--- config.mk ---
export PLATFORM = ihp-sg13g2
export DESIGN_NAME = saturating_mac_array
export DESIGN_NICKNAME = d
export VERILOG_FILES = /design/src/rtl/mac_pkg.sv /design/src/rtl/mac_lane.sv /design/src/rtl/saturating_mac_array.sv
export SDC_FILE = /design/constraint.sdc
export NUM_CORES = 2
export LEC_CHECK = 0
export BUFFER_PORTS_ARGS = -buffer_cell sg13g2_buf_2
export CAP_MARGIN = 20
export CORE_MARGIN = 25
export CORE_UTILIZATION = 44
export CTS_CLUSTER_SIZE = 7
export DETAILED_ROUTE_END_ITERATION = 16
export HOLD_SLACK_MARGIN = 0.06
export SLEW_MARGIN = 20
export SYNTH_ARGS = -nofsm -noshare
export SYNTH_HDL_FRONTEND = slang
export SYNTH_SLANG_ARGS = --single-unit
--- constraint.sdc ---
create_clock -name clk_i -period 6.1 [get_ports clk_i]
set_clock_uncertainty 0.05 [all_clocks]
set_input_delay 0.61 -clock clk_i [delete_from_list [all_inputs] [get_ports clk_i]]
set_output_delay 0.61 -clock clk_i [all_outputs]
set_load 0.02 [all_outputs]
--- src/rtl/mac_pkg.sv ---
// rtl/mac_pkg.sv - shared types and saturation limits for the MAC array
package mac_pkg;

  typedef enum logic [1:0] {
    ST_IDLE  = 2'd0,
    ST_ACCUM = 2'd1,
    ST_DONE  = 2'd2
  } state_e;

  typedef enum logic [1:0] {
    DIR_NONE = 2'd0,
    DIR_HIGH = 2'd1,
    DIR_LOW  = 2'd2
  } sticky_e;

  // Limits are returned 64 bits wide; callers slice to the width they compare in.
  function automatic logic signed [63:0] sat_max(input int w);
    return (64'sd1 <<< (w - 1)) - 64'sd1;
  endfunction

  function automatic logic signed [63:0] sat_min(input int w);
    return -(64'sd1 <<< (w - 1));
  endfunction

endpackage

--- src/rtl/mac_lane.sv ---
// rtl/mac_lane.sv - one accumulator: multiply-saturate, accumulate-saturate, sticky direction
module mac_lane
  import mac_pkg::*;
#(
  parameter int WORD_SIZE = 16,
  parameter int INT_BITS  = 8
) (
  input  logic                 clk_i,
  input  logic                 reset_n_i,
  input  logic                 load_i,
  input  logic                 accept_i,
  input  logic [WORD_SIZE-1:0] bias_i,
  input  logic [WORD_SIZE-1:0] mem_i,
  input  logic [WORD_SIZE-1:0] data_i,
  output logic [WORD_SIZE-1:0] acc_o,
  output logic                 sat_o
);

  localparam int FRAC = WORD_SIZE - INT_BITS;
  localparam logic signed [63:0] MAX64 = sat_max(WORD_SIZE);
  localparam logic signed [63:0] MIN64 = sat_min(WORD_SIZE);
  localparam logic signed [2*WORD_SIZE-1:0] PMAX = MAX64[2*WORD_SIZE-1:0];
  localparam logic signed [2*WORD_SIZE-1:0] PMIN = MIN64[2*WORD_SIZE-1:0];
  localparam logic signed [WORD_SIZE:0]     SMAX = MAX64[WORD_SIZE:0];
  localparam logic signed [WORD_SIZE:0]     SMIN = MIN64[WORD_SIZE:0];
  localparam logic [WORD_SIZE-1:0]          WMAX = MAX64[WORD_SIZE-1:0];
  localparam logic [WORD_SIZE-1:0]          WMIN = MIN64[WORD_SIZE-1:0];

  logic [WORD_SIZE-1:0]          acc_q, acc_d;
  sticky_e                       sticky_q, sticky_d;
  logic signed [2*WORD_SIZE-1:0] prod, shifted;
  logic [WORD_SIZE-1:0]          psat;
  logic signed [WORD_SIZE:0]     sum;
  sticky_e                       pdir, sdir, ndir;

  always_comb begin
    prod    = $signed(mem_i) * $signed(data_i);
    shifted = prod >>> FRAC;
    psat    = shifted[WORD_SIZE-1:0];
    pdir    = DIR_NONE;
    if (shifted > PMAX) begin
      psat = WMAX;
      pdir = DIR_HIGH;
    end else if (shifted < PMIN) begin
      psat = WMIN;
      pdir = DIR_LOW;
    end

    sum  = $signed({acc_q[WORD_SIZE-1], acc_q}) + $signed({psat[WORD_SIZE-1], psat});
    sdir = DIR_NONE;
    if (sum > SMAX) begin
      sdir = DIR_HIGH;
    end else if (sum < SMIN) begin
      sdir = DIR_LOW;
    end
    // Sum overflow reflects the value actually stored, so it outranks the product's direction.
    ndir = (sdir != DIR_NONE) ? sdir : pdir;

    acc_d    = acc_q;
    sticky_d = sticky_q;
    if (load_i) begin
      acc_d    = bias_i;
      sticky_d = DIR_NONE;
    end else if (accept_i && (sticky_q == DIR_NONE)) begin
      sticky_d = ndir;
      case (ndir)
        DIR_HIGH: acc_d = WMAX;
        DIR_LOW:  acc_d = WMIN;
        default:  acc_d = sum[WORD_SIZE-1:0];
      endcase
    end
  end

  always_ff @(posedge clk_i or negedge reset_n_i) begin
    if (!reset_n_i) begin
      acc_q    <= '0;
      sticky_q <= DIR_NONE;
    end else begin
      acc_q    <= acc_d;
      sticky_q <= sticky_d;
    end
  end

  assign acc_o = acc_q;
  assign sat_o = (sticky_q != DIR_NONE);

endmodule

--- src/rtl/saturating_mac_array.sv ---
// rtl/saturating_mac_array.sv - LANES saturating fixed-point dot-product engines sharing one FSM
module saturating_mac_array
  import mac_pkg::*;
#(
  parameter int WORD_SIZE = 16,
  parameter int INT_BITS  = 8,
  parameter int LANES     = 4,
  parameter int N_TERMS   = 8
) (
  input  logic                       clk_i,
  input  logic                       reset_n_i,
  input  logic                       start_i,
  input  logic [LANES*WORD_SIZE-1:0] bias_i,
  input  logic                       valid_i,
  output logic                       ready_o,
  input  logic [LANES*WORD_SIZE-1:0] mem_i,
  input  logic [WORD_SIZE-1:0]       data_i,
  output logic                       valid_o,
  input  logic                       ready_i,
  output logic [LANES*WORD_SIZE-1:0] data_o,
  output logic [LANES-1:0]           sat_o,
  output logic                       busy_o
);

  localparam int CW = $clog2(N_TERMS + 1);

  state_e        state_q, state_d;
  logic [CW-1:0] cnt_q, cnt_d;
  logic          load, accept, last_term;

  assign load      = (state_q == ST_IDLE) && start_i;
  assign accept    = (state_q == ST_ACCUM) && valid_i;
  assign last_term = (cnt_q == CW'(N_TERMS - 1));

  always_comb begin
    state_d = state_q;
    cnt_d   = cnt_q;
    case (state_q)
      ST_IDLE: begin
        if (start_i) begin
          state_d = ST_ACCUM;
          cnt_d   = '0;
        end
      end
      ST_ACCUM: begin
        if (accept) begin
          cnt_d = cnt_q + CW'(1);
          if (last_term) state_d = ST_DONE;
        end
      end
      ST_DONE: begin
        if (ready_i) state_d = ST_IDLE;
      end
      default: state_d = ST_IDLE;
    endcase
  end

  always_ff @(posedge clk_i or negedge reset_n_i) begin
    if (!reset_n_i) begin
      state_q <= ST_IDLE;
      cnt_q   <= '0;
    end else begin
      state_q <= state_d;
      cnt_q   <= cnt_d;
    end
  end

  assign ready_o = (state_q == ST_ACCUM);
  assign valid_o = (state_q == ST_DONE);
  assign busy_o  = (state_q != ST_IDLE);

  for (genvar k = 0; k < LANES; k++) begin : g_lane
    mac_lane #(
      .WORD_SIZE(WORD_SIZE),
      .INT_BITS (INT_BITS)
    ) u_lane (
      .clk_i    (clk_i),
      .reset_n_i(reset_n_i),
      .load_i   (load),
      .accept_i (accept),
      .bias_i   (bias_i[k*WORD_SIZE +: WORD_SIZE]),
      .mem_i    (mem_i[k*WORD_SIZE +: WORD_SIZE]),
      .data_i   (data_i),
      .acc_o    (data_o[k*WORD_SIZE +: WORD_SIZE]),
      .sat_o    (sat_o[k])
    );
  end

endmodule

==> qor.csv <==
stage,metric,value,unit
floorplan,die_w,595.0,µm
placement,routabilityCongestion,0.5301,
logic_synthesis,yosys.area.top_type,xnor2_1,
clock_network,cts_tree,done,
logic_synthesis,synth.avg_cell_area,10.60,µm²
route,wirelength,353100,µm
logic_synthesis,synth_area_leaders,"xnor2_1 18%, nand2_1 10%, o21ai_1 9.2%, a21oi_1 5.7%, xor2_1 5.2%",
worst_setup_path,rrSetupSlack,2720,ps
floorplan,taps,0,
logic_synthesis,synth.distinct_cells,42,
route,drt_iter0_drc,5937,
route,wirelength_metal2,173100,µm
final_layout,fill_cells,18222,
floorplan,ios,220,
route,ant_nets,0,
placement,io_buffers,219,
global_routing,gr-total-overflow,0,
worst_setup_path,rr_endpoint,g_lane[0].u_lane.acc_o[2],
run_status,violations,"max-fanout violations, negative setup slack",
global_routing,grt_usage,12.29,%
hold_path,hp-class,register to register,
hold_path,min_from,g_lane[2].u_lane.sticky_q[1],
floorplan,rows,143,
final_layout,nNetsFinal,16593,
timing,hold_viol_final,0,
job,drv_cap,0,
route,avgViaCountPerCell,5.699,
final_layout,drive_above_1_share,8.508,%
clock_network,clkLatencyLatePin,260,ps
logic_synthesis,synthCells,12332,
worst_setup_path,path_max_fanout,5,
global_routing,grt_pass1_vias,86268,
timing,period_needed,6688,ps
worst_setup_path,critPathMaxStageDelay,240,ps
clock_network,clock-sinks,78,
logic_synthesis,syn_nets,12481,
worst_setup_path,critPathRequiredTime,6160,ps
worst_setup_path,cp_slowest_cell,nor4_2,
hold_path,holdPathStages,2,
final_layout,multi_input_area,106000,µm²
timing,post-route-period-util,109.6,%
global_routing,antenna_found_initial,7,
floorplan,fp.dieH,595.0,µm
global_routing,grt_pass1_wl,539200,µm
worst_setup_path,critical_path_class,primary input to register,
final_layout,ff_latch_area,3821,µm²
route,vias,93715,
timing,rsz0062_at_grt,yes,
timing,drv_fanout,1,
worst_setup_path,r2r-start,g_lane[0].u_lane.acc_o[0],
worst_setup_path,reg2reg_depth,29,
logic_synthesis,mappedNetlistArea,130700,µm²
clock_network,htreeDepth,4,
route,wl_per_cell,21.47,µm
worst_setup_path,cp_data_arrival_time,6750,ps
route,metal4_length,23030,µm
floorplan,die-area,354000,µm²
clock_network,cts_buffers,17,
route,post-route-drc-count,0,
timing,whs,232.7,ps
route,maxUsedRoutingLayer,Metal5,
timing,max_freq,0.1495,GHz
global_routing,grt_max_degree,17,
run_status,status,finished with violations,
route,wl_metal3,155200,µm
final_layout,n_antenna_cell,0,
worst_setup_path,startpoint_type,primary input,
clock_network,cts_root_buf,buf_16,
logic_synthesis,ys_seq_area_share,2.924,%
clock_network,clk_pin_slew,30,ps
hold_path,hold_end,g_lane[2].u_lane.sticky_q[1],
route,drtPass1Iterations,5,
floorplan,coreArea,294200,µm²
placement,hpwl,299700,µm
timing,final-setup-viol-count,72,
logic_synthesis,synth-main-ff-cell,dfrbpq_1,
timing,slew_headroom,72.46,%
timing,setup_ws,-588.4,ps
timing,slew_violations,0,
final_layout,syn_to_final_growth,24.21,%
clock_network,clock_path_buffers,2,
logic_synthesis,synth.top_cell.area_share,17.72,%
floorplan,initial_core_util,44.42,%
timing,worstMarginPinSlew,690.4,ps
worst_setup_path,crit_path_end_kind,register,
logic_synthesis,ys_ff_latch,78,
logic_synthesis,yosysWarnings,1,
state kept, by name, indices dropped and copies added, names as in the netlist:
register                flops
g_lane.u_lane.acc_o        64
cnt_q                       4
g_lane.u_lane.sticky_q      8
state_q                     2
how the worst max path moves through the flow:
| stage | from | end | slack, ps | cells past startpoint |
|---|---|---|---|---|
| after floorplan | data_i[4] | g_lane[2].u_lane.acc_o[8] | -90 | 52 |
| after global placement | data_i[2] | g_lane[1].u_lane.acc_o[14] | -710 | 45 |
| after detailed placement | data_i[10] | g_lane[0].u_lane.acc_o[0] | -970 | 51 |
| after CTS | data_i[7] | g_lane[0].u_lane.acc_o[2] | -150 | 50 |
| after global routing | data_i[9] | g_lane[1].u_lane.acc_o[12] | -780 | 52 |
| final | data_i[10] | g_lane[2].u_lane.acc_o[2] | -590 | 52 |
worst max-delay path, delay by kind of cell:
family	cells	cell delay, ps
buffers and inverters	17	1640
AO/OA/AOI/OAI	19	2310
AND/OR/NAND/NOR	12	1590
XOR/XNOR	4	560
synth_stat cells (6+ instances only):
cell type,number
nand2_1,1854
xnor2_1,1595
o21ai_1,1327
buf_1,882
a21oi_1,819
nor2_1,794
xor2_1,466
a22oi_1,368
a21o_1,349
buf_2,345
inv_1,335
and2_1,334
nand3_1,323
nand2b_1,299
nand4_1,289
buf_4,255
or2_1,236
nor3_1,205
a221oi_1,197
buf_8,197
nor2b_1,176
and3_1,115
mux2_1,101
or3_1,87
dfrbpq_1,78
nand3b_1,76
nor4_1,63
and4_1,48
buf_16,46
a21oi_2,17
or4_1,17
nand2_2,10
inv_2,8
nor4_2,6
metrics by stage:
step	setup WS [ps]	util (%)	TNS, ps	cells	area (µm²)
5_1_grt	-783.9	55.17	-47450	16444	162300
4_1_cts	-150.8	54.30	-4390	16269	159800
6_report	-588.4	55.17	-26610	16444	162300
3_3_place_gp	-709.6	52.49	-43120	15892	154400
2_1_floorplan	-93.95	-	-495.9	12332	130800
3_5_place_dp	-972.3	52.50	-59730	15896	154500
layout make-up:
type / instances / area share [%]
clock inverters: 2 / 0.006706
inverters: 344 / 1.169
multi-input cells: 10185 / 65.28
flip-flops and latches: 78 / 2.354
clock buffers: 17 / 0.4750
repair buffers: 5818 / 30.71
logic make-up after synthesis:
logic type                count (synthesis)  share of synthesized area [%]
and+or+nand+nor                        4944                          32.29
AOI/OAI and AO/OA                      3078                          23.73
buffers and inverters                  2069                          16.73
xor gates and xnor gates               2061                          22.89
muxes                                   102                          1.432
DFF                                      78                          2.924
cells in the final DEF, fill, tap and decap left out, types with 25 or more instances in the layout:
cell type / Yosys / final
a21o_1: 349 / 347
a21oi_1: 819 / 749
a21oi_2: 17 / 87
a221oi_1: 197 / 197
a22oi_1: 368 / 368
and2_1: 334 / 326
and3_1: 115 / 113
and4_1: 48 / 47
buf_1: 882 / 4688
buf_16: 46 / 65
buf_2: 345 / 755
buf_4: 255 / 100
buf_8: 197 / 227
dfrbpq_1: 78 / 78
inv_1: 335 / 336
mux2_1: 101 / 100
nand2_1: 1854 / 1806
nand2_2: 10 / 58
nand2b_1: 299 / 296
nand3_1: 323 / 323
nand3b_1: 76 / 76
nand4_1: 289 / 289
nor2_1: 794 / 773
nor2_2: 4 / 25
nor2b_1: 176 / 169
nor3_1: 205 / 187
nor4_1: 63 / 51
o21ai_1: 1327 / 1327
or2_1: 236 / 234
or3_1: 87 / 86
xnor2_1: 1595 / 1595
xor2_1: 466 / 466
metal layers:
metal | vias up | track usage, %
Metal1 | 49125 | -
Metal2 | 41101 | 29.11
Metal3 | 3399 | 20.24
Metal4 | 90 | 0.4531
Metal5 | - | 0.1416
what timing repair did:
item / 4_1_cts / 5_1_grt
setup buffers: 387 / 187
hold buffers: 0 / 0
pin swaps: 387 / 396
setup endpoints to repair: 72 / 72
resized for setup: 292 / 205
Power is left out: the tool's default activity adds up to more than one toggle a clock period on the data nets, which glitch-free logic cannot reach.
